The PDK used here is ASAP7 with modified .lib files: the timing, capacitance and power values were changed, while the .lef, .gds and wire RC files are unchanged. All results below are for the modified .lib, and differ from what the original PDK gives.

**src/rtl/logbar_peakhold.sv**
```systemverilog
// logbar_peakhold
//   Per-band bar smoothing and peak-hold stage. Each bar height from the log-bar
//   converter arrives with its band index on a Start pulse. The bar rises at
//   once but falls by at most fallStep per update. A peak marker is held for
//   holdUpdates updates after every new peak, then falls by one per update,
//   never going below the bar. Results live in a per-band dual-port store:
//   port A is used by the update FSM, port B is read by the display scanner.
//
// Ports
//   Clock   in   system clock, rising edge
//   Reset   in   synchronous active-high reset; restarts the clear sweep
//   Start   in   one-cycle pulse, In/Band valid (accepted only when idle)
//   In      in   [6:0] new bar height, values above 96 clamp to 96
//   Band    in   [bwBand-1:0] band index; indices >= nBands are not written
//   Clear   in   one-cycle pulse, zero every band (accepted only when idle)
//   RdAddr  in   [bwBand-1:0] display read address
//   RdBar   out  [6:0] smoothed bar at RdAddr, one cycle latency
//   RdPeak  out  [6:0] peak marker at RdAddr, one cycle latency
//   Busy    out  update or clear sweep in progress
//   End     out  one-cycle pulse after an update is written

module logbar_peakhold #(
   parameter int nBands      = 32,
   parameter int bwBand      = 5,
   parameter int fallStep    = 3,
   parameter int holdUpdates = 12,
   parameter int bwHold      = 4
) (
   input  logic              Clock,
   input  logic              Reset,
   input  logic              Start,
   input  logic [6:0]        In,
   input  logic [bwBand-1:0] Band,
   input  logic              Clear,
   input  logic [bwBand-1:0] RdAddr,
   output logic [6:0]        RdBar,
   output logic [6:0]        RdPeak,
   output logic              Busy,
   output logic              End
);

   localparam int addrW    = (nBands > 1) ? $clog2(nBands) : 1;
   localparam int wordW    = 14 + bwHold;

   localparam logic [bwBand:0]   bandLimit = (bwBand + 1)'(nBands);
   localparam logic [addrW-1:0]  lastAddr  = addrW'(nBands - 1);
   localparam logic [6:0]        maxBar    = 7'd96;
   localparam logic [6:0]        fallStep7 = 7'(fallStep);
   localparam logic [bwHold-1:0] holdInit  = bwHold'(holdUpdates);

   localparam logic [2:0] CLR  = 3'd0;
   localparam logic [2:0] IDLE = 3'd1;
   localparam logic [2:0] RD   = 3'd2;
   localparam logic [2:0] CALC = 3'd3;
   localparam logic [2:0] WR   = 3'd4;

   logic [2:0]        state;
   logic [addrW-1:0]  clrAddr;
   logic [bwBand-1:0] curBand;
   logic              curBandOk;
   logic [6:0]        curIn;
   logic [wordW-1:0]  aWord;
   logic [wordW-1:0]  newWord;
   logic [wordW-1:0]  calcWord;

   logic [wordW-1:0]  store [nBands];
   logic              memWe;
   logic [addrW-1:0]  memAddr;
   logic [wordW-1:0]  memData;

   logic              acceptIdle;
   logic              takeClear;
   logic              takeStart;
   logic [6:0]        inClamped;
   logic              rdValid;

   // The cycle after a write, End is still high and the FSM is already in
   // IDLE; that cycle still counts as busy, so new commands wait one more.
   assign acceptIdle = (state == IDLE) && !End;
   assign takeClear  = acceptIdle && Clear;
   assign takeStart  = acceptIdle && Start && !Clear;
   assign Busy       = (state != IDLE) || End;
   assign inClamped  = (In > maxBar) ? maxBar : In;
   assign rdValid    = ({1'b0, RdAddr} < bandLimit);

   // ---------------------------------------------------------------- FSM
   // NOTE: every register in an always_ff block is assigned with <= so all
   // flops update together from the values present before the edge.
   always_ff @(posedge Clock) begin
      if (Reset) begin
         state   <= CLR;
         clrAddr <= '0;
         End     <= 1'b0;
      end else begin
         End <= 1'b0;
         case (state)
            CLR: begin
               if (clrAddr == lastAddr) state <= IDLE;
               else                     clrAddr <= clrAddr + 1'b1;
            end
            IDLE: begin
               if (takeClear) begin
                  state   <= CLR;
                  clrAddr <= '0;
               end else if (takeStart) begin
                  state <= RD;
               end
            end
            RD:   state <= CALC;
            CALC: state <= WR;
            WR: begin
               End   <= 1'b1;
               state <= IDLE;
            end
            default: begin
               state   <= CLR;
               clrAddr <= '0;
            end
         endcase
      end
   end

   // Datapath registers carry no reset: they are always loaded before use.
   always_ff @(posedge Clock) begin
      if (takeStart) begin
         curIn     <= inClamped;
         curBand   <= Band;
         curBandOk <= ({1'b0, Band} < bandLimit);
      end
      if (state == CALC) newWord <= calcWord;
   end

   // ---------------------------------------------------- update arithmetic
   logic [6:0]        storedBar;
   logic [6:0]        storedPeak;
   logic [bwHold-1:0] storedHold;
   logic [6:0]        barNext;
   logic [6:0]        peakNext;
   logic [6:0]        peakDec;
   logic [bwHold-1:0] holdNext;

   // NOTE: each always_comb output receives a default first, so no path can
   // leave it unassigned and infer a latch.
   always_comb begin
      storedBar  = aWord[wordW-1 -: 7];
      storedPeak = aWord[bwHold+6 -: 7];
      storedHold = aWord[bwHold-1:0];
      barNext    = curIn;
      peakNext   = storedPeak;
      holdNext   = storedHold;
      peakDec    = storedPeak - 7'd1;

      // Rise instantly; fall by at most fallStep. Subtractions only happen
      // when the minuend is the larger operand.
      if (curIn < storedBar && (storedBar - curIn) > fallStep7)
         barNext = storedBar - fallStep7;

      if (barNext >= storedPeak) begin
         peakNext = barNext;
         holdNext = holdInit;
      end else if (storedHold != '0) begin
         holdNext = storedHold - 1'b1;
      end else begin
         // storedPeak > barNext >= 0 here, so peakDec cannot wrap.
         peakNext = (peakDec > barNext) ? peakDec : barNext;
         holdNext = '0;
      end

      calcWord = {barNext, peakNext, holdNext};
   end

   // ------------------------------------------------------- band store
   always_comb begin
      memWe   = 1'b0;
      memAddr = clrAddr;
      memData = '0;
      if (!Reset) begin
         if (state == CLR) begin
            memWe = 1'b1;
         end else if (state == WR && curBandOk) begin
            memWe   = 1'b1;
            memAddr = curBand[addrW-1:0];
            memData = newWord;
         end
      end
   end

   // NOTE: the store array has no reset so it maps onto block RAM; it is
   // zeroed by the CLR sweep instead, which every reset starts.
   always_ff @(posedge Clock) begin
      if (memWe) store[memAddr] <= memData;
      if (takeStart) aWord <= store[Band[addrW-1:0]];
   end

   // Display port: read-before-write, so a same-address write returns old data.
   always_ff @(posedge Clock) begin
      if (Reset) begin
         RdBar  <= '0;
         RdPeak <= '0;
      end else if (rdValid) begin
         RdBar  <= store[RdAddr[addrW-1:0]][wordW-1 -: 7];
         RdPeak <= store[RdAddr[addrW-1:0]][bwHold+6 -: 7];
      end else begin
         RdBar  <= '0;
         RdPeak <= '0;
      end
   end

endmodule

```
**config.mk**
```make
export PLATFORM = asap7
export DESIGN_NAME = logbar_peakhold
export DESIGN_NICKNAME = d
export VERILOG_FILES = /design/src/rtl/logbar_peakhold.sv
export SDC_FILE = /design/constraint.sdc
export NUM_CORES = 1
export LEC_CHECK = 0
export BC_NLDM_LIB_FILES = /design/modified/asap7sc7p5t_AO_RVT_FF_nldm_211120.lib /design/modified/asap7sc7p5t_INVBUF_RVT_FF_nldm_220122.lib /design/modified/asap7sc7p5t_OA_RVT_FF_nldm_211120.lib /design/modified/asap7sc7p5t_SIMPLE_RVT_FF_nldm_211120.lib /design/modified/asap7sc7p5t_SEQ_RVT_FF_nldm_220123.lib
export BUFFER_PORTS_ARGS = -buffer_cell BUFx2_ASAP7_75t_R
export CORE_ASPECT_RATIO = 0.75
export CORE_MARGIN = 0.75
export CORE_UTILIZATION = 29
export CORNER = BC
export DETAILED_ROUTE_END_ITERATION = 16
export GPL_TIMING_DRIVEN = 0
export PLACE_DENSITY_LB_ADDON = 0.25
export SLEW_MARGIN = 20
export SYNTH_ARGS = -nofsm -noshare
export SYNTH_HDL_FRONTEND = slang
export SYNTH_SLANG_ARGS = --single-unit
export TNS_END_PERCENT = 30
```
**constraint.sdc**
```tcl
# times in ps, capacitances in fF
create_clock -name Clock -period 650 [get_ports Clock]
set_clock_uncertainty 10 [all_clocks]
set_input_delay 130 -clock Clock [delete_from_list [all_inputs] [get_ports Clock]]
set_output_delay 130 -clock Clock [all_outputs]
set_load 1 [all_outputs]
```
**asap7_excerpts/config.mk**
```make
# From asap7/config.mk (excerpt)
# The design's config.mk overrides what is set with ?=.
export DONT_USE_CELLS          = *x1p*_ASAP7* *xp*_ASAP7*
export DONT_USE_CELLS          += SDF* ICG*
export PLACE_DENSITY ?= 0.60
export MIN_ROUTING_LAYER       ?= M2
export MIN_CLK_ROUTING_LAYER   ?= M4
export MAX_ROUTING_LAYER       ?= M7
```
**asap7_excerpts/tech.lef**
```lef
# From asap7/lef/asap7_tech_1x_201209.lef (excerpt)
LAYER M1
  TYPE ROUTING ;
  DIRECTION VERTICAL ;
  PITCH 0.036 ;
  WIDTH 0.018 ;
END M1
LAYER M2
  TYPE ROUTING ;
  DIRECTION HORIZONTAL ;
  WIDTH 0.018 ;
  PITCH 0.045 0.036 ;
END M2
LAYER M3
  TYPE ROUTING ;
  DIRECTION VERTICAL ;
  PITCH 0.036 ;
  WIDTH 0.018 ;
END M3
LAYER M4
  TYPE ROUTING ;
  DIRECTION HORIZONTAL ;
  PITCH 0.048 ;
  WIDTH 0.024 ;
END M4
LAYER M5
  TYPE ROUTING ;
  DIRECTION VERTICAL ;
  PITCH 0.048 ;
  WIDTH 0.024 ;
END M5
LAYER M6
  TYPE ROUTING ;
  DIRECTION HORIZONTAL ;
  PITCH 0.064 ;
  WIDTH 0.032 ;
END M6
LAYER M7
  TYPE ROUTING ;
  DIRECTION VERTICAL ;
  PITCH 0.064 ;
  WIDTH 0.032 ;
  TYPE ROUTING ;
  DIRECTION VERTICAL ;
END M7
# From asap7/lef/asap7sc7p5t_28_R_1x_220121a.lef (excerpt)
SITE asap7sc7p5t
  CLASS CORE ;
  SIZE 0.054 BY 0.270 ;
END asap7sc7p5t
```
**asap7_excerpts/setRC.tcl**
```tcl
# From asap7/setRC.tcl (excerpt)
# kohm/um and fF/um, for estimates until the routed wires are extracted.
set_layer_rc -layer M2 -resistance 4.62311E-02 -capacitance 1.84542E-01
set_layer_rc -layer M3 -resistance 3.63251E-02 -capacitance 1.53955E-01
set_layer_rc -layer M4 -resistance 2.03083E-02 -capacitance 1.89434E-01
set_layer_rc -layer M5 -resistance 1.93005E-02 -capacitance 1.71593E-01
set_layer_rc -layer M6 -resistance 1.18619E-02 -capacitance 1.76146E-01
set_layer_rc -layer M7 -resistance 1.25311E-02 -capacitance 1.47030E-01
set_wire_rc -signal -resistance 3.23151E-02 -capacitance 1.73323E-01
set_wire_rc -clock -resistance 5.13971E-02 -capacitance 1.44549E-01
```
**asap7_excerpts/modified/cells.lib**
```liberty
/* modified .lib (not the original values) */
/* An excerpt, not the whole library; the values are the modified ones that the flow read. Cells:
   for some kinds of gate, the type with the most total area after synthesis (run 1). Some cells of
   the worst setup path after layout (run 1) are included. Delay tables are given for some arcs of
   that path, cut to the rows and columns near its slews and loads. Where several tables fit an
   arc's edges, the slowest sets its delay; tables that set no delay on this path are left out. The
   other tables are samples, cut to their first index points. All files have the units and
   conditions of the first. Other cells, attributes and tables are omitted. */
/* /design/modified/asap7sc7p5t_AO_RVT_FF_nldm_211120.lib (modified) */
library (asap7sc7p5t_AO_RVT_FF_nldm_211120) {
  delay_model : table_lookup;
  capacitive_load_unit (1,ff);
  leakage_power_unit : "1pW";
  time_unit : "1ps";
  voltage_unit : "1V";
  nom_voltage : 0.77;
  lu_table_template (delay_template_7x7_x1) {
    variable_1 : input_net_transition;
    variable_2 : total_output_net_capacitance;
  }
  power_lut_template (power_template_7x7_x1) {
    variable_1 : input_transition_time;
    variable_2 : total_output_net_capacitance;
  }
  cell (AO21x1_ASAP7_75t_R) {
    area : 0.08748;
    leakage_power () {
      value : 105.799;
    }
    pin (Y) {
      direction : output;
      function : "(A1 * A2) + (B)";
      internal_power () {
        related_pin : "B";
        when : "(!A1 * !A2)";
        rise_power (power_template_7x7_x1) {
          index_1 ("5, 10");
          index_2 ("0.72, 1.44, 2.88");
          values ( \
            "0.191827, 0.200851, 0.208678", \
            "0.182616, 0.190042, 0.198143" \
          );
        }
      }
    }
    pin (A1) {
      direction : input;
      capacitance : 0.638608;
    }
    pin (A2) {
      direction : input;
      capacitance : 0.653198;
    }
    pin (B) {
      direction : input;
      capacitance : 0.653497;
    }
  }
  cell (AO32x1_ASAP7_75t_R) {
    area : 0.11664;
    pin (Y) {
      direction : output;
      function : "(A1 * A2 * A3) + (B1 * B2)";
      timing () {
        related_pin : "B1";
        timing_sense : positive_unate;
        timing_type : combinational;
        when : "(A1 * A2 * !A3 * B2)";
        cell_rise (delay_template_7x7_x1) {
          index_1 ("20, 40, 80");
          index_2 ("1.44, 2.88, 5.76");
          values ( \
            "38.9679, 46.5809, 59.974", \
            "45.7924, 53.6075, 67.1856", \
            "54.9167, 62.8451, 76.6064" \
          );
        }
      }
    }
    pin (A1) {
      direction : input;
      capacitance : 0.572611;
    }
    pin (A2) {
      direction : input;
      capacitance : 0.483829;
    }
    pin (A3) {
      direction : input;
      capacitance : 0.532971;
    }
    pin (B1) {
      direction : input;
      capacitance : 0.500486;
    }
    pin (B2) {
      direction : input;
      capacitance : 0.456382;
    }
  }
}
/* /design/modified/asap7sc7p5t_INVBUF_RVT_FF_nldm_220122.lib (modified) */
library (asap7sc7p5t_INVBUF_RVT_FF_nldm_211120) {
  lu_table_template (delay_template_7x7_x1) {
    variable_1 : input_net_transition;
    variable_2 : total_output_net_capacitance;
  }
  cell (BUFx2_ASAP7_75t_R) {
    area : 0.0729;
    leakage_power () {
      value : 174.827;
    }
    pin (Y) {
      direction : output;
      function : "A";
    }
    pin (A) {
      direction : input;
      capacitance : 0.478945;
    }
  }
  cell (BUFx6f_ASAP7_75t_R) {
    area : 0.1458;
    pin (Y) {
      direction : output;
      function : "A";
      timing () {
        related_pin : "A";
        timing_sense : positive_unate;
        timing_type : combinational;
        cell_fall (delay_template_7x7_x1) {
          index_1 ("5, 10, 20, 40");
          index_2 ("2.88, 5.76, 11.52");
          values ( \
            "17.1433, 19.5407, 23.5695", \
            "19.6467, 22.0266, 26.0852", \
            "24.1677, 26.5845, 30.5687", \
            "30.6564, 33.2073, 37.3762" \
          );
        }
      }
    }
    pin (A) {
      direction : input;
      capacitance : 1.10652;
    }
  }
  cell (INVx1_ASAP7_75t_R) {
    area : 0.04374;
    leakage_power () {
      value : 48.5981;
    }
    pin (Y) {
      direction : output;
      function : "!A";
      timing () {
        related_pin : "A";
        timing_sense : negative_unate;
        timing_type : combinational;
        cell_rise (delay_template_7x7_x1) {
          index_1 ("10, 20, 40");
          index_2 ("1.44, 2.88, 5.76");
          values ( \
            "8.33379, 11.9588, 19.1784", \
            "10.9769, 15.2706, 22.494", \
            "14.6169, 20.3687, 29.0782" \
          );
        }
      }
    }
    pin (A) {
      direction : input;
      capacitance : 0.55381;
    }
  }
}
/* /design/modified/asap7sc7p5t_OA_RVT_FF_nldm_211120.lib (modified) */
library (asap7sc7p5t_OA_RVT_FF_nldm_211120) {
  lu_table_template (delay_template_7x7_x1) {
    variable_1 : input_net_transition;
    variable_2 : total_output_net_capacitance;
  }
  power_lut_template (power_template_7x7_x1) {
    variable_1 : input_transition_time;
    variable_2 : total_output_net_capacitance;
  }
  cell (OA211x2_ASAP7_75t_R) {
    area : 0.11664;
    leakage_power () {
      value : 130.745;
    }
    pin (Y) {
      direction : output;
      function : "(A1 * B * C) + (A2 * B * C)";
      internal_power () {
        related_pin : "C";
        when : "(!A1 * A2 * B)";
        rise_power (power_template_7x7_x1) {
          index_1 ("5, 10, 20");
          index_2 ("1.44, 2.88");
          values ( \
            "0.258802, 0.265568", \
            "0.256402, 0.262939", \
            "0.253423, 0.258945" \
          );
        }
      }
    }
    pin (A1) {
      direction : input;
      capacitance : 0.459991;
    }
    pin (A2) {
      direction : input;
      capacitance : 0.484856;
    }
    pin (B) {
      direction : input;
      capacitance : 0.371464;
    }
    pin (C) {
      direction : input;
      capacitance : 0.380172;
    }
  }
  cell (OA31x2_ASAP7_75t_R) {
    area : 0.2187;
    pin (Y) {
      direction : output;
      function : "(A1 * B1) + (A2 * B1) + (A3 * B1)";
      timing () {
        related_pin : "A1";
        timing_sense : positive_unate;
        timing_type : combinational;
        cell_rise (delay_template_7x7_x1) {
          index_1 ("20, 40");
          index_2 ("1.44, 2.88");
          values ( \
            "43.5759, 48.3698", \
            "53.0778, 57.7583" \
          );
        }
      }
    }
    pin (A1) {
      direction : input;
      capacitance : 0.83033;
    }
    pin (A2) {
      direction : input;
      capacitance : 0.833991;
    }
    pin (A3) {
      direction : input;
      capacitance : 0.984886;
    }
    pin (B1) {
      direction : input;
      capacitance : 0.472739;
    }
  }
}
/* /design/modified/asap7sc7p5t_SIMPLE_RVT_FF_nldm_211120.lib (modified) */
library (asap7sc7p5t_SIMPLE_RVT_FF_nldm_250407) {
  lu_table_template (delay_template_7x7) {
    variable_1 : input_net_transition;
    variable_2 : total_output_net_capacitance;
  }
  cell (AND3x1_ASAP7_75t_R) {
    area : 0.08748;
    cell_leakage_power : 121.872;
    leakage_power () {
      value : 121.872;
    }
    pin (Y) {
      direction : output;
      function : "(A * B * C)";
      timing () {
        related_pin : "A";
        timing_sense : positive_unate;
        timing_type : combinational;
        cell_rise (delay_template_7x7) {
          index_1 ("5, 10");
          index_2 ("0.72, 1.44");
          values ( \
            "22.6085, 26.283", \
            "24.4109, 28.0649" \
          );
        }
      }
    }
    pin (A) {
      direction : input;
      capacitance : 0.601056;
    }
    pin (B) {
      direction : input;
      capacitance : 0.563451;
    }
    pin (C) {
      direction : input;
      capacitance : 0.593784;
    }
  }
  cell (MAJx2_ASAP7_75t_R) {
    area : 0.13122;
    cell_leakage_power : 157.536;
    leakage_power () {
      value : 157.536;
    }
    pin (Y) {
      direction : output;
      function : "(A * B) + (A * C) + (B * C)";
      timing () {
        related_pin : "A";
        timing_sense : positive_unate;
        timing_type : combinational;
        cell_rise (delay_template_7x7) {
          index_1 ("5, 10, 20");
          index_2 ("1.44, 2.88, 5.76");
          values ( \
            "26.6258, 30.7452, 37.7922", \
            "28.9399, 33.0529, 40.0828", \
            "33.5175, 37.6183, 44.6318" \
          );
        }
      }
    }
    pin (A) {
      direction : input;
      capacitance : 0.52147;
    }
    pin (B) {
      direction : input;
      capacitance : 0.988053;
    }
    pin (C) {
      direction : input;
      capacitance : 0.850877;
    }
  }
  cell (NAND2x1_ASAP7_75t_R) {
    area : 0.08748;
    cell_leakage_power : 158.459;
    leakage_power () {
      value : 158.459;
    }
    pin (Y) {
      direction : output;
      function : "(!A) + (!B)";
      timing () {
        related_pin : "B";
        timing_sense : negative_unate;
        timing_type : combinational;
        cell_rise (delay_template_7x7) {
          index_1 ("20, 40");
          index_2 ("0.72, 1.44");
          values ( \
            "17.2795, 22.0848", \
            "22.9271, 29.2228" \
          );
        }
      }
    }
    pin (A) {
      direction : input;
      capacitance : 1.19767;
    }
    pin (B) {
      direction : input;
      capacitance : 1.19941;
    }
  }
  cell (NOR2x1_ASAP7_75t_R) {
    area : 0.08748;
    cell_leakage_power : 98.168;
    leakage_power () {
      value : 98.168;
    }
    pin (Y) {
      direction : output;
      function : "(!A * !B)";
      timing () {
        related_pin : "A";
        timing_sense : negative_unate;
        timing_type : combinational;
        cell_rise (delay_template_7x7) {
          index_1 ("5, 10, 20");
          index_2 ("0.72, 1.44");
          values ( \
            "6.6585, 8.51233", \
            "7.85451, 9.76751", \
            "9.39535, 11.6762" \
          );
        }
      }
    }
    pin (A) {
      direction : input;
      capacitance : 1.07855;
    }
    pin (B) {
      direction : input;
      capacitance : 1.09315;
    }
  }
  cell (OR3x1_ASAP7_75t_R) {
    area : 0.08748;
    cell_leakage_power : 150.71;
    leakage_power () {
      value : 150.71;
    }
    pin (Y) {
      direction : output;
      function : "(A) + (B) + (C)";
      timing () {
        related_pin : "A";
        timing_sense : positive_unate;
        timing_type : combinational;
        cell_rise (delay_template_7x7) {
          index_1 ("5, 10");
          index_2 ("0.72, 1.44, 2.88");
          values ( \
            "14.0796, 17.0132, 22.5118", \
            "16.063, 19.0003, 24.5095" \
          );
        }
      }
    }
    pin (A) {
      direction : input;
      capacitance : 0.496808;
    }
    pin (B) {
      direction : input;
      capacitance : 0.466022;
    }
    pin (C) {
      direction : input;
      capacitance : 0.491164;
    }
  }
  cell (XNOR2x2_ASAP7_75t_R) {
    area : 0.16038;
    cell_leakage_power : 174.432;
    leakage_power () {
      value : 174.432;
    }
    pin (Y) {
      direction : output;
      function : "(A * B) + (!A * !B)";
      timing () {
        related_pin : "A";
        timing_sense : non_unate;
        timing_type : combinational;
        cell_rise (delay_template_7x7) {
          index_1 ("5, 10");
          index_2 ("1.44, 2.88");
          values ( \
            "23.6382, 26.2231", \
            "24.9554, 27.5464" \
          );
        }
      }
    }
    pin (A) {
      direction : input;
      capacitance : 0.800858;
    }
    pin (B) {
      direction : input;
      capacitance : 0.750612;
    }
  }
}
/* /design/modified/asap7sc7p5t_SEQ_RVT_FF_nldm_220123.lib (modified) */
library (asap7sc7p5t_SEQ_RVT_FF_nldm_220123) {
  lu_table_template (delay_template_7x7) {
    variable_1 : input_net_transition;
    variable_2 : total_output_net_capacitance;
  }
  power_lut_template (passive_power_template_7x1) {
    variable_1 : input_transition_time;
  }
  cell (DFFHQNx1_ASAP7_75t_R) {
    area : 0.2916;
    leakage_power () {
      value : 204.949;
    }
    pin (QN) {
      direction : output;
      function : "IQN";
      timing () {
        related_pin : "CLK";
        timing_sense : non_unate;
        timing_type : rising_edge;
        cell_fall (delay_template_7x7) {
          index_1 ("10, 20, 40");
          index_2 ("2.88, 5.76");
          values ( \
            "41.8021, 50.3954", \
            "44.4308, 53.0268", \
            "48.2331, 56.8289" \
          );
        }
      }
    }
    pin (CLK) {
      direction : input;
      capacitance : 0.54289;
      internal_power () {
        when : "(!D * !QN)";
        fall_power (passive_power_template_7x1) {
          index_1 ("5, 10, 20");
          values ( \
            "0.744537, 0.738527, 0.733178" \
          );
        }
      }
    }
    pin (D) {
      direction : input;
      capacitance : 0.646204;
    }
    ff (IQN,IQNN) {
      clocked_on : "CLK";
      next_state : "!D";
    }
  }
}
```
Results with the modified .lib:
Word-level counts from Yosys, hierarchy flattened:

Memory sizes are Yosys's and may differ from the RTL's. A register that Yosys moved wholly into a read port is not among the register bits.
Cells that the tools add are included.

* add/sub/neg operators: 5
* $lt $le $gt $ge: 5
* eq/ne operators: 10
* multiplexer cells: 23
* bitwise gates (word level): 2
* reductions and logical operators: 14

Operator list (number)
* $mux 18: 3
* $mux 7: 4
* $mux 5: 5
* $pmux 3 s5: 1
* $pmux 5 s3: 1
* $mux 3: 3
* $ge 7x7->1: 1
* $gt 7x2->1 const B: 1
* $gt 7x7->1: 1
* $gt 7x7->1 const B: 1
* $lt 7x7->1: 1
* $sub 7x1->7 const B: 1
* $sub 7x2->7 const B: 1
* $sub 7x7->7: 1
* $eq 3x2->1 const B: 2
* $ne 2x2->1 const B: 3
* $add 5x1->5 const B: 1
* $eq 5x5->1 const B: 1
* $logic_and 1x1->1: 5
* $mux 1: 5
* $mux 4: 1
* $reduce_bool 4->1: 1
* $sub 4x1->4 const B: 1
* $eq 3x1->1 const B: 1
* other kinds (11): 13

* register bits after elaboration: 39
* memory bits (writable): 576
* bits of input ports: 21
* output and inout port bits: 16
* memories: 1

Memory list
* store: depth 32, width 18, rd ports 2, clocked after Yosys merged registers in 2, wr ports 1, line 66 `logic [wordW-1:0] store [nBands];`

Logic depth before layout (Yosys ltp):

Gate-level depths: netlist (run 1).

* depth after elaboration: 8
* mapped depth: 16

Worst setup path before layout (run 1):

No wires, ideal clock.

* path type: register to register
* start: register aWord[15] (read register of store)
* end: register newWord[6]
* library setup time: 14.1 ps
* arrival time: 585.4 ps
* required time: 625.9 ps
* setup slack: 40.5 ps
* stages on the path, launching flop included: 17
* buffers on the path: 3
* period minus slack after synthesis: 609.5 ps
* path through: DFFHQNx1 > BUFx6f > XNOR2x1 > OA211x2 > OA31x2 > OAI21x1 > AOI21x1 > AO21x1 > BUFx6f > AO22x2 > AO22x2 > OA222x2 > AO21x2 > AO21x2 > BUFx6f > NAND2x1 > OA31x2

* word-level cells in the longest chain between the ends: 8
* elaborated cells between the ends (all ways): 11
* classes of those cells: add/sub: 2; order compare: 4; mux: 4; reduce/logical: 1

Ends and longest elaborated chain
* start, declared: line 62 `logic [wordW-1:0] aWord;`
* $sub 7x7->7: line 155 `if (curIn < storedBar && (storedBar - curIn) > fallStep7)`
* $gt 7x2->1: line 155
* $logic_and 1x1->1: line 155
* $mux 7 (*): line 155
* $gt 7x7->1: line 165 `peakNext = (peakDec > barNext) ? peakDec : barNext;`
* $mux 7: line 165
* $mux 7: line 161 `end else if (storedHold != '0) begin`
* $mux 7 (*): line 158 `if (barNext >= storedPeak) begin`
* end signal, assigned: line 130 `if (state == CALC) newWord <= calcWord;`
* end, declared: line 63 `logic [wordW-1:0] newWord;`

Every way passes the cells marked *; elsewhere a longest branch is shown, timed or not.
A chain may end at the register's enable or synchronous reset.

Worst setup path in the final report (run 1):

* start: register aWord[13] (read register of store)
* end: register newWord[6]

The elaborated chain is that of the path after synthesis.

Cells and area after synthesis (run 1), for the excerpt's cell types:

Instances and area
* DFFHQNx1: number 647, area of all instances 188.665 um2
* AO21x1: number 747, area of all instances 65.348 um2
* OA211x2: number 523, area of all instances 61.003 um2
* NOR2x1: number 676, area of all instances 59.136 um2
* NAND2x1: number 487, area of all instances 42.603 um2
* BUFx2: number 417, area of all instances 30.399 um2
* OR3x1: number 270, area of all instances 23.620 um2
* INVx1: number 407, area of all instances 17.802 um2
* AND3x1: number 111, area of all instances 9.710 um2
* XNOR2x2: number 19, area of all instances 3.047 um2
* BUFx6f: number 4, area of all instances 0.583 um2
* AO32x1: number 4, area of all instances 0.467 um2
* OA31x2: number 2, area of all instances 0.437 um2
* MAJx2: number 2, area of all instances 0.262 um2
* types not in the excerpt (24): number 185, area of all instances 21.287 um2
* total: number 4501, area of all instances 524.370 um2

Cell delays on the worst setup path of the routed design (run 1):

Loads are pin plus wire capacitance. Wire resistance can move a delay away from a plain table lookup.

* path type: register to register
* clock arrival at the launching flip-flop: 102.1 ps

Arcs
* DFFHQNx1: arc CLK->QN, edge in and out rise->fall, input wire delay 0.0 ps, input slew 17.7 ps, load capacitance 4.03 fF, arc delay 47.1 ps
* INVx1: arc A->Y, edge in and out fall->rise, input wire delay 0.2 ps, input slew 30.5 ps, load capacitance 5.48 fF, arc delay 24.9 ps
* AO22x1: arc A2->Y, edge in and out rise->rise, input wire delay 0.4 ps, input slew 37.1 ps, load capacitance 1.83 fF, arc delay 45.1 ps
* AO32x1: arc B1->Y, edge in and out rise->rise, input wire delay 0.1 ps, input slew 26.2 ps, load capacitance 2.13 fF, arc delay 44.7 ps
* AO211x2: arc A2->Y, edge in and out rise->rise, input wire delay 0.3 ps, input slew 30.6 ps, load capacitance 1.95 fF, arc delay 42.3 ps
* AOI21x1: arc A2->Y, edge in and out rise->fall, input wire delay 0.2 ps, input slew 18.5 ps, load capacitance 2.88 fF, arc delay 21.2 ps
* AO21x1: arc A1->Y, edge in and out fall->fall, input wire delay 0.2 ps, input slew 35.9 ps, load capacitance 1.92 fF, arc delay 41.7 ps
* BUFx6f: arc A->Y, edge in and out fall->fall, input wire delay 0.1 ps, input slew 22.5 ps, load capacitance 4.66 fF, arc delay 26.1 ps
* AO22x2: arc A1->Y, edge in and out fall->fall, input wire delay 1.1 ps, input slew 12.6 ps, load capacitance 5.20 fF, arc delay 43.9 ps
* AO22x2: arc B1->Y, edge in and out fall->fall, input wire delay 0.4 ps, input slew 30.9 ps, load capacitance 1.19 fF, arc delay 42.6 ps
* OA222x2: arc B1->Y, edge in and out fall->fall, input wire delay 0.1 ps, input slew 13.2 ps, load capacitance 2.01 fF, arc delay 42.9 ps
* AO21x2: arc A2->Y, edge in and out fall->fall, input wire delay 0.2 ps, input slew 20.6 ps, load capacitance 6.11 fF, arc delay 46.1 ps
* AO21x2: arc A1->Y, edge in and out fall->fall, input wire delay 0.4 ps, input slew 32.9 ps, load capacitance 2.16 fF, arc delay 43.6 ps
* BUFx6f: arc A->Y, edge in and out fall->fall, input wire delay 0.2 ps, input slew 17.3 ps, load capacitance 10.41 fF, arc delay 28.0 ps
* NAND2x1: arc B->Y, edge in and out fall->rise, input wire delay 1.5 ps, input slew 20.1 ps, load capacitance 0.85 fF, arc delay 18.1 ps
* OA31x2: arc A1->Y, edge in and out rise->rise, input wire delay 0.1 ps, input slew 31.9 ps, load capacitance 0.72 fF, arc delay 46.8 ps

* arrival time: 712.8 ps
* required time: 731.9 ps
* setup slack: 19.1 ps

Results with the modified .lib:
==> summary.md, run 1 <==
| Metric | Value |
|---|---|
| Status | `completed` |
| Total Routing Usage GR | `0.1319` |
| Die extent in x | `50.60 um` |
| Clk root buf | `BUFx16f` |
| Finish-stage setup viols | `0` |
| Critical Path Source | `aWord[13]` |
| CTS max path bufs | `3` |
| Hold depth | `1` |
| Avg WL per Cell | `4.511 um` |
| Slew @ Worst Pin | `127.5 ps` |
| Reg area | `188.7 um^2` |
| R2r endpoint | `newWord[6]` |
| Sum Neg Setup Slack | `0 ps` |
| GR Overflow Total | `0` |
| TritonCTS clock tree | `done` |
| Clock transition at the registers of the reported paths | `19 ps` |
| Final Non-Filler Cells | `4960` |
| GPL Wtd Cong | `0.7121` |
| Initial DRC count | `1430` |
| Top Metal Used | `M6` |
| Residual DRC | `0` |
| # H-tree levels | `2` |
| Crit-path max FO | `10` |
| Worst Reg-to-Reg Cells | `15` |
| Post-DP HPWL | `16950 um` |
| Multi-input gate area | `286.7 um^2` |
| Max Clk Rate | `1585 MHz` |
| Fill count | `8534` |
| Largest net degree at the start of global routing | `23` |
| Capture point of the worst path | `newWord[6]` |
| Initial core utilization | `0.2909` |
| Die span in y | `38.33 um` |
| Critical R2R Launch | `aWord[13]` |
| Die ar. | `1939 um^2` |
| R2R setup slack | `19 ps` |
| Vias in the first global route | `35610` |
| Yosys cell types | `38` |
| Worst path arrival time | `713 ps` |
| Cts hold-fix bufs | `0` |
| Leakage | `621.1 nW` |
| Total power draw | `3.961 mW` |
| TritonCTS buffer count | `42` |
| Cells after DPL | `4874` |
| ANT cells | `0` |
| Crit path capture type | `register` |
| Ys Warns | `1` |
| M2 wire length | `8547 um` |
| Setup CP Type | `register to register` |
| Synthesis-to-finish area growth | `7.196%` |
| Syn avg cell area | `0.1165 um^2` |
| NumNets Final | `4607` |
| DR WL M3 | `9062 um` |
| Sequential cell area fraction in the yosys report | `0.3598` |
| Slew Viols, Final | `0` |
| M4 wire length | `4229 um` |
| Syn_nets | `4522` |
| Post-DRT Antenna Nets | `0` |
| Post-Syn Instances | `4501` |
| Nature of the critical path startpoint | `register` |
| Vias | `45480` |
| Power Density | `7047 nW/um^2` |
| Share of cells above drive strength 1 | `0.2622` |
| Worst vdd ir | `0.002795 V` |
| Max transition margin | `0.6017` |
| Port bufs | `32` |
| Design Area, Final | `562.1 um^2` |
| IO Count | `37` |
| Tmin final | `630.9 ps` |
| Final hold vios | `0` |
| Via density | `9.169` |
| # rows | `136` |
| Mapped Area | `524.4 um^2` |
| Max Cap Viol | `0` |
| HP Class | `register to register` |
| Clock sinks | `647` |
| Core ar. | `1802 um^2` |
| #FFs+latches synth | `647` |
| First-pass GRT wire length | `28800 um` |
| Placed inst area | `536.6 um^2` |
| DR pass1 iterations | `5` |
| Data required time of the worst path | `732 ps` |
| Final WL | `22370 um` |
| Latest clock arrival within the worst-skew pair | `106 ps` |
| Tcrit/Tclk final | `0.9706` |
[per-layer routing]
| metal | vias to the layer above | track usage |
|---|---|---|
| M6 | 0 | 0 |
| M5 | 33 | 0.02017 |
| M1 | 15240 | - |
| M2 | 25180 | 0.3144 |
| M3 | 4592 | 0.2246 |
| M4 | 444 | 0.09475 |
| M7 | - | 0 |
[logic make-up (layout without fill, tap and decap cells)]
| kind of cell | after synthesis | in the layout | share of synthesized area |
|---|---|---|---|
| AOI/OAI and AO/OA | 1380 | 1380 | 0.2682 |
| xor gates and xnor gates | 25 | 25 | 0.007674 |
| adders and majority gates | 2 | 2 | 0.0005005 |
| buffers and inverters | 831 | 949 | 0.09354 |
| DFF | 647 | 647 | 0.3598 |
| and+or+nand+nor | 1616 | 1616 | 0.2703 |
[stage by stage]
| stage | utilization | hold slack [ps] | setup slack [ps] |
|---|---|---|---|
| after detailed placement | 0.2977 | 30.60 | 4.358 |
| final | 0.3119 | 31.11 | 19.12 |
| after global placement | 0.2977 | 30.20 | 6.739 |
| after CTS | 0.3113 | 31.17 | 0.7253 |
| after global routing | 0.3119 | 33.40 | -1.145 |
| after floorplan | - | 29.19 | 40.50 |
[report_power, final]
part           leakage (nW)  internal, mW  switching [mW]
Combinational           456         0.391           0.315
Sequential              119          1.67          0.0988
Clock                  45.6         0.858           0.628
[area by class of cell]
type                       instances  area share
multi-input combinational       3023      0.5101
sequential                       647      0.3356
buffer                           424     0.05559
clock buffer                      48     0.03631
inverter                         407     0.03167
tap                              341     0.01769
clock inverter                    29    0.007315
timing repair buffer              41    0.005732
[worst min-delay path by stage]
| stage | from | to | slack, ps |
|---|---|---|---|
| after floorplan | newWord[1] | newWord[1] | 29 |
| after global placement | newWord[1] | newWord[1] | 30 |
| after detailed placement | newWord[1] | newWord[1] | 31 |
| after CTS | newWord[1] | newWord[1] | 31 |
| after global routing | newWord[1] | newWord[1] | 33 |
| final | newWord[1] | newWord[1] | 31 |
[critical path, stage by stage (launching register included)]
cell and delay, ps:
DFFHQNx1 47, INVx1 25, AO22x1 45, AO32x1 45, AO211x2 42, AOI21x1 21, AO21x1 42, BUFx6f 26
AO22x2 44, AO22x2 43, OA222x2 43, AO21x2 46, AO21x2 44, BUFx6f 28, NAND2x1 18, OA31x2 47
[timing repair]
action | in CTS | in global routing
setup buffers | 0 | 8
setup endpoints to repair | 0 | 3
resized for setup | 0 | 3
[sequential cells by signal, summed over array words and instances (netlist names)]
name / cells
store: 576
aWord: 18
newWord: 18
RdBar: 7
RdPeak: 7
curIn: 7
clrAddr: 5
curBand: 5
state: 3
End: 1
[cells in the mapped netlist]
library cell / n / area share
AO21x1: 747 / 0.12
NOR2x1: 676 / 0.11
DFFHQNx1: 647 / 0.36
OA211x2: 523 / 0.12
NAND2x1: 487 / 0.081
BUFx2: 417 / 0.058
INVx1: 407 / 0.034
OR3x1: 270 / 0.045
AND3x1: 111 / 0.019
AND2x2: 50 / 0.0083
OA21x2: 40 / 0.0078
XNOR2x2: 19 / 0.0058
AOI21x1: 14 / 0.0031
OAI21x1: 10 / 0.0022
OR2x2: 9 / 0.0015
AND4x1: 7 / 0.0014
AO22x1: 5 / 0.0013
XOR2x2: 5 / 0.0015
AO211x2: 4 / 0.0018
AO32x1: 4 / 0.00089
AOI211x1: 4 / 0.0013
AOI22x1: 4 / 0.0011
BUFx6f: 4 / 0.0011
OA22x2: 4 / 0.0011
OAI22x1: 4 / 0.0011
AO21x2: 3 / 0.00058
AO221x1: 3 / 0.00083
AO22x2: 3 / 0.00083
AO31x2: 3 / 0.0013
BUFx3: 3 / 0.00050
OR4x1: 3 / 0.00058
MAJx2: 2 / 0.00050
NOR3x1: 2 / 0.00061
OA222x2: 2 / 0.00067
OA31x2: 2 / 0.00083
NAND3x1: 1 / 0.00031
OA221x2: 1 / 0.00044
XNOR2x1: 1 / 0.00033
[placed cells by master (no fill, tap or decap), types with 9 or more instances in the layout]
master	netlist	final
OAI21x1	10	10
BUFx3	3	9
BUFx24	0	43
AND3x1	111	111
AO21x1	747	744
INVx1	407	411
NOR2x1	676	676
DFFHQNx1	647	647
OR3x1	270	270
NAND2x1	487	487
OA211x2	523	523
OA21x2	40	40
AOI21x1	14	14
OR2x2	9	9
XNOR2x2	19	19
BUFx2	417	450
AND2x2	50	50
(Power assumes the default switching activity.)
==> inputs of run 2 (changes only) <==
--- a/config.mk
+++ b/config.mk
@@ -11,6 +11,7 @@
 export CORE_MARGIN = 0.75
 export CORE_UTILIZATION = 29
 export CORNER = BC
+export CTS_BUF_LIST = BUFx16f_ASAP7_75t_R
 export DETAILED_ROUTE_END_ITERATION = 16
 export GPL_TIMING_DRIVEN = 0
 export PLACE_DENSITY_LB_ADDON = 0.25
Results with the modified .lib:
==> summary.md, run 2 (same netlist as run 1, synthesis figures left out) <==
| Metric | Value |
|---|---|
| Status | `completed` |
| Number of flip-flops in the largest register | `576` |
| Design Area, Final | `557.3 um^2` |
| R2r endpoint | `newWord[5]` |
| Slew Viols, Final | `0` |
| Final hold vios | `0` |
| Reg with most FFs | `store` |
| Critical R2R Launch | `curIn[3]` |
| Final core utilization | `0.3092` |
| Synthesis-to-finish area growth | `6.278%` |
| Hold endpoint | `newWord[1]` |
| Worst path arrival time | `705 ps` |
| Post-DRT Antenna Nets | `0` |
| Worst Reg-to-Reg Cells | `15` |
| Port bufs | `32` |
| TritonCTS buffer count | `42` |
| Max Clk Rate | `1581 MHz` |
| Max Cap Viol | `0` |
| DR pass1 iterations | `4` |
| Sum Neg Setup Slack | `0 ps` |
| Crit-path max FO | `8` |
| Leakage | `609.9 nW` |
| Power Density | `6694 nW/um^2` |
| Final hold slack | `30.93 ps` |
| Residual DRC | `0` |
| Crit path largest cell delay | `56 ps` |
| IO Count | `37` |
| Highest-count cells in the layout ignoring fill and taps | `AO21x1 (744), NOR2x1 (676), DFFHQNx1 (647)` |
| R2R setup slack | `18 ps` |
| Die extent in x | `50.60 um` |
| Delay-heaviest family, CP | `compound AO/OA/AOI/OAI gates` |
| Core ar. | `1802 um^2` |
| Hold depth | `1` |
| Worst Path Buf+Inv | `2` |
| Commonest non-fill, non-tap cell in the layout | `AO21x1` |
| Nature of the critical path startpoint | `register` |
| Total power draw | `3.730 mW` |
| Avg WL per Cell | `4.509 um` |
| Tcrit/Tclk final | `0.9730` |
| Share of cells above drive strength 1 | `0.2625` |
| Most numerous cell on the critical path | `OA211x2` |
| First-pass GRT wire length | `28780 um` |
| Die ar. | `1939 um^2` |
| Tmin final | `632.5 ps` |
| Pre-CTS setup slack | `4.358 ps` |
| Setup CP Type | `register to register` |
| Post-DP HPWL | `16950 um` |
| Die span in y | `38.33 um` |
| Worst vdd ir | `0.002794 V` |
| Data required time of the worst path | `723 ps` |
| # rows | `136` |
| Cells after DPL | `4874` |
| Final worst-path setup slack | `17.52 ps` |
| Clock sinks | `647` |
| ANT cells | `0` |
| Crit path capture type | `register` |
| Largest net degree at the start of global routing | `23` |
| Reg area | `188.7 um^2` |
| Clk root buf | `BUFx16f` |
| Placed inst area | `536.6 um^2` |
| Final Non-Filler Cells | `4959` |
| CTS max path bufs | `3` |
| HP Class | `register to register` |
| DR WL M3 | `9044 um` |
| Crit path cell chain | `XNOR2x2 -> OA211x2 -> OA31x2 -> OR3x1 -> AOI21x1 -> AO21x1 -> BUFx6f -> AO22x2 -> AOI211x1 -> AND4x1 -> AO221x1 -> OA211x2 -> BUFx6f -> OA211x2 -> OAI21x1` |
| NumNets Final | `4606` |
| # H-tree levels | `2` |
| M2 wire length | `8535 um` |
| Finish-stage setup viols | `0` |
| Final WL | `22360 um` |
| Initial core utilization | `0.2909` |
| Registers with the most flip-flops | `store (576), aWord (18), newWord (18)` |
| Latest clock arrival within the worst-skew pair | `102 ps` |
| Total Routing Usage GR | `0.1319` |
| Max transition margin | `0.6126` |
| Slew @ Worst Pin | `124.0 ps` |
| Initial DRC count | `1343` |
| Worst path slowest cell | `OA211x2` |
| GR Overflow Total | `0` |
| GPL Wtd Cong | `0.7121` |
| Fill count | `8552` |
| Critical hold path startpoint | `newWord[1]` |
| Multi-input gate area | `286.7 um^2` |
| Clock transition at the registers of the reported paths | `19 ps` |
| TritonCTS clock tree | `done` |
| M4 wire length | `4235 um` |
| Vias | `45480` |
| Via density | `9.170` |
| Vias in the first global route | `35590` |
==> run 2: cell count changes in the layout (fill, tap and decap cells not counted) <==
cell / previous run / this run
BUFx16f: 5 / 48
BUFx24: 43 / 0
BUFx3: 9 / 8
CKINVDCx5p33: 4 / 5
CKINVDCx6p67: 1 / 0
CKINVDCx8: 2 / 3
INVx1: 411 / 409
INVx2: 7 / 6
INVx3: 5 / 7
==> run 2: worst reg2reg max path: stages, from the launching register on <==
cell      delay (ps)
DFFHQNx1          52
XNOR2x2           37
OA211x2           48
OA31x2            40
OR3x1             38
AOI21x1           23
AO21x1            35
BUFx6f            25
AO22x2            41
AOI211x1          42
AND4x1            32
AO221x1           45
OA211x2           56
BUFx6f            26
OA211x2           51
OAI21x1           19
==> run 2: layout make-up <==
cell class                 instances  share of cell area
tap                              341             0.01784
multi-input combinational       3023              0.5145
clock buffer                      48             0.02763
sequential                       647              0.3385
timing repair buffer              40            0.005625
buffer                           424             0.05607
inverter                         407             0.03194
clock inverter                    29            0.007901
==> run 2: metal layers <==
metal / part of all wire / GRT usage / vias up
M7: 0 / 0 / -
M6: 0.0012 / 0 / 0
M5: 0.023 / 0.01989 / 45
M4: 0.19 / 0.09513 / 458
M3: 0.40 / 0.2249 / 4414
M2: 0.38 / 0.3138 / 25320
M1: - / - / 15230
==> run 2: how the worst max path moves through the flow <==
stage / startpoint / endpoint / slack, ps / depth (start not counted)
after floorplan: aWord[15] / newWord[6] / 41 / 16
after global placement: aWord[15] / newWord[6] / 7 / 16
after detailed placement: aWord[15] / newWord[6] / 4 / 16
after CTS: aWord[15] / newWord[6] / 0.5 / 16
after global routing: aWord[15] / newWord[5] / -1 / 16
final: curIn[3] / newWord[5] / 18 / 15
==> run 2: repair_timing <==
action	CTS	global route
setup buffers	0	7
resized for setup	0	3
hold buffers	0	0
endpoints found under the hold margin	0	0
setup endpoints to repair	0	3
==> run 2: power breakdown <==
group	total (mW)	switching (mW)	internal [mW]
sequential	1.77	0.0987	1.67
combinational	0.707	0.316	0.391
clock	1.25	0.631	0.623
==> inputs of run 3 (changes only) <==
--- a/config.mk
+++ b/config.mk
@@ -9,11 +9,12 @@
 export BUFFER_PORTS_ARGS = -buffer_cell BUFx2_ASAP7_75t_R
 export CORE_ASPECT_RATIO = 0.75
 export CORE_MARGIN = 0.75
-export CORE_UTILIZATION = 29
+export CORE_UTILIZATION = 55
 export CORNER = BC
 export CTS_BUF_LIST = BUFx16f_ASAP7_75t_R
 export DETAILED_ROUTE_END_ITERATION = 16
 export GPL_TIMING_DRIVEN = 0
+export MAX_ROUTING_LAYER = M5
 export PLACE_DENSITY_LB_ADDON = 0.25
 export SLEW_MARGIN = 20
 export SYNTH_ARGS = -nofsm -noshare
==> constraint.sdc (replaced) <==
# times in ps, capacitances in fF
create_clock -name Clock -period 690 [get_ports Clock]
set_clock_uncertainty 10 [all_clocks]
set_input_delay 138 -clock Clock [delete_from_list [all_inputs] [get_ports Clock]]
set_output_delay 138 -clock Clock [all_outputs]
set_load 1 [all_outputs]
Results with the modified .lib:
==> summary.md, run 3 (same netlist as run 1, synthesis figures left out) <==
| Metric | Value |
|---|---|
| Post-DRT Antenna Nets | `0` |
| M2 wire length | `6025 um` |
| First-pass GRT wire length | `25380 um` |
| Avg WL per Cell | `3.873 um` |
| GPL Wtd Cong | `0.8382` |
| Post-DP HPWL | `14060 um` |
| Cts hold-fix bufs | `0` |
| CTS max path bufs | `3` |
| Placed inst area | `533.9 um^2` |
| Highest-count cells in the layout ignoring fill and taps | `AO21x1 (747), NOR2x1 (676), DFFHQNx1 (647)` |
| Clock transition at the registers of the reported paths | `20 ps` |
| Reg area | `188.7 um^2` |
| GR Overflow Total | `0` |
| Multi-input gate area | `286.7 um^2` |
| Vias | `44970` |
| Final core utilization | `0.5847` |
| Largest net degree at the start of global routing | `25` |
| Max Clk Rate | `1530 MHz` |
| Final hold vios | `0` |
| M4 wire length | `4386 um` |
| Number of flip-flops in the largest register | `576` |
| Via density | `9.276` |
| TritonCTS clock tree | `done` |
| Initial core utilization | `0.5560` |
| Core ar. | `943.0 um^2` |
| Slew Viols, Final | `0` |
| Clock sinks | `647` |
| Sum Neg Setup Slack | `0 ps` |
| HP Class | `register to register` |
| Setup CP Type | `register to register` |
| Pre-CTS setup slack | `46.34 ps` |
| ANT cells | `0` |
| Design Area, Final | `551.4 um^2` |
| Tcrit/Tclk final | `0.9470` |
| Latest clock arrival within the worst-skew pair | `100 ps` |
| Port bufs | `32` |
| Synthesis-to-finish area growth | `5.160%` |
| Status | `completed` |
| Residual DRC | `0` |
| Share of cells above drive strength 1 | `0.2581` |
| Hold endpoint | `newWord[1]` |
| IO Count | `37` |
| Tmin final | `653.4 ps` |
| Total Routing Usage GR | `0.2682` |
| Critical hold path startpoint | `newWord[1]` |
| # H-tree levels | `2` |
| Nature of the critical path startpoint | `register` |
| R2r endpoint | `newWord[5]` |
| Critical R2R Launch | `curIn[1]` |
| Final worst-path setup slack | `36.55 ps` |
| Post-CTS setup buffer count | `0` |
| Fill count | `5252` |
| Power Density | `6137 nW/um^2` |
| Vias in the first global route | `36370` |
| Slew @ Worst Pin | `101.3 ps` |
| Die extent in x | `37.15 um` |
| Finish-stage setup viols | `0` |
| Crit path capture type | `register` |
| Post-CTS resize count | `0` |
| Worst path arrival time | `723 ps` |
| Worst Reg-to-Reg Cells | `15` |
| Die ar. | `1049 um^2` |
| Max Cap Viol | `0` |
| Data required time of the worst path | `760 ps` |
| Leakage | `603.5 nW` |
| DR WL M3 | `7791 um` |
| Initial DRC count | `1506` |
| NumNets Final | `4594` |
| R2R setup slack | `37 ps` |
| RSZ-0062 raised after global routing | `false` |
| Clk root buf | `BUFx16f` |
| Commonest non-fill, non-tap cell in the layout | `AO21x1` |
| TritonCTS buffer count | `38` |
| Final WL | `18780 um` |
| # rows | `98` |
| Max transition margin | `0.6836` |
| Registers with the most flip-flops | `store (576), aWord (18), newWord (18)` |
| Reg with most FFs | `store` |
| Hold depth | `1` |
| Worst vdd ir | `0.003238 V` |
| Crit-path max FO | `10` |
| Die span in y | `28.24 um` |
| DR pass1 iterations | `6` |
run 3: cell count changes in the layout (fill, tap and decap cells not counted), sizes merged:
| cell | before | now |
|---|---|---|
| BUF | 512 | 500 |
| CKINVDC | 9 | 7 |
| INV | 427 | 425 |
run 3: how the worst max path moves through the flow:
stage | from | slack, ps | end | cells after the start
floorplan | aWord[15] | 81 | newWord[6] | 16
global placement | aWord[15] | 50 | newWord[6] | 16
detailed placement | aWord[15] | 46 | newWord[6] | 16
CTS | curIn[1] | 41 | newWord[5] | 15
global route | aWord[15] | 18 | newWord[6] | 16
finish | curIn[1] | 37 | newWord[5] | 15
run 3: cell type report:
class / instances / share of cell area
Tap cell: 246 / 0.01301
Buffer: 424 / 0.05666
Inverter: 407 / 0.03228
Timing Repair Buffer: 32 / 0.004230
Multi-Input combinational cell: 3023 / 0.5198
Sequential cell: 647 / 0.3421
Clock inverter: 25 / 0.006240
Clock buffer: 44 / 0.02559
run 3: report_power, final:
group | switching, mW | leakage [nW] | internal (mW)
logic | 0.272 | 453 | 0.367
clock network | 0.553 | 31.0 | 0.529
registers | 0.0885 | 119 | 1.57
total | 0.914 | 604 | 2.47
run 3: worst max-delay path, cell delays in order (launching register included):
cell	delay, ps
DFFHQNx1	35
BUFx3	28
INVx1	20
AOI22x1	33
OR4x1	43
OA211x2	52
AO21x1	43
OA211x2	55
AOI21x1	41
OA222x2	61
OAI21x1	17
AO221x1	45
OA211x2	53
BUFx6f	28
OA211x2	54
OAI21x1	19
run 3: per-layer routing:
layer  track usage  part of all wire
M2          0.4783              0.32
M3          0.3685              0.41
M4          0.1344              0.23
M5         0.03545             0.030
M6               -                 0
M7               -                 0
run 3: stage by stage:
step / cells / power [mW] / hold WS (ps)
finish: 4848 / 3.384 / 32.16
global route: 4848 / 3.418 / 33.09
CTS: 4848 / 3.349 / 31.85
detailed placement: 4779 / 2.336 / 31.70
global placement: 4779 / 2.333 / 30.40
floorplan: 4501 / 2.236 / 29.19
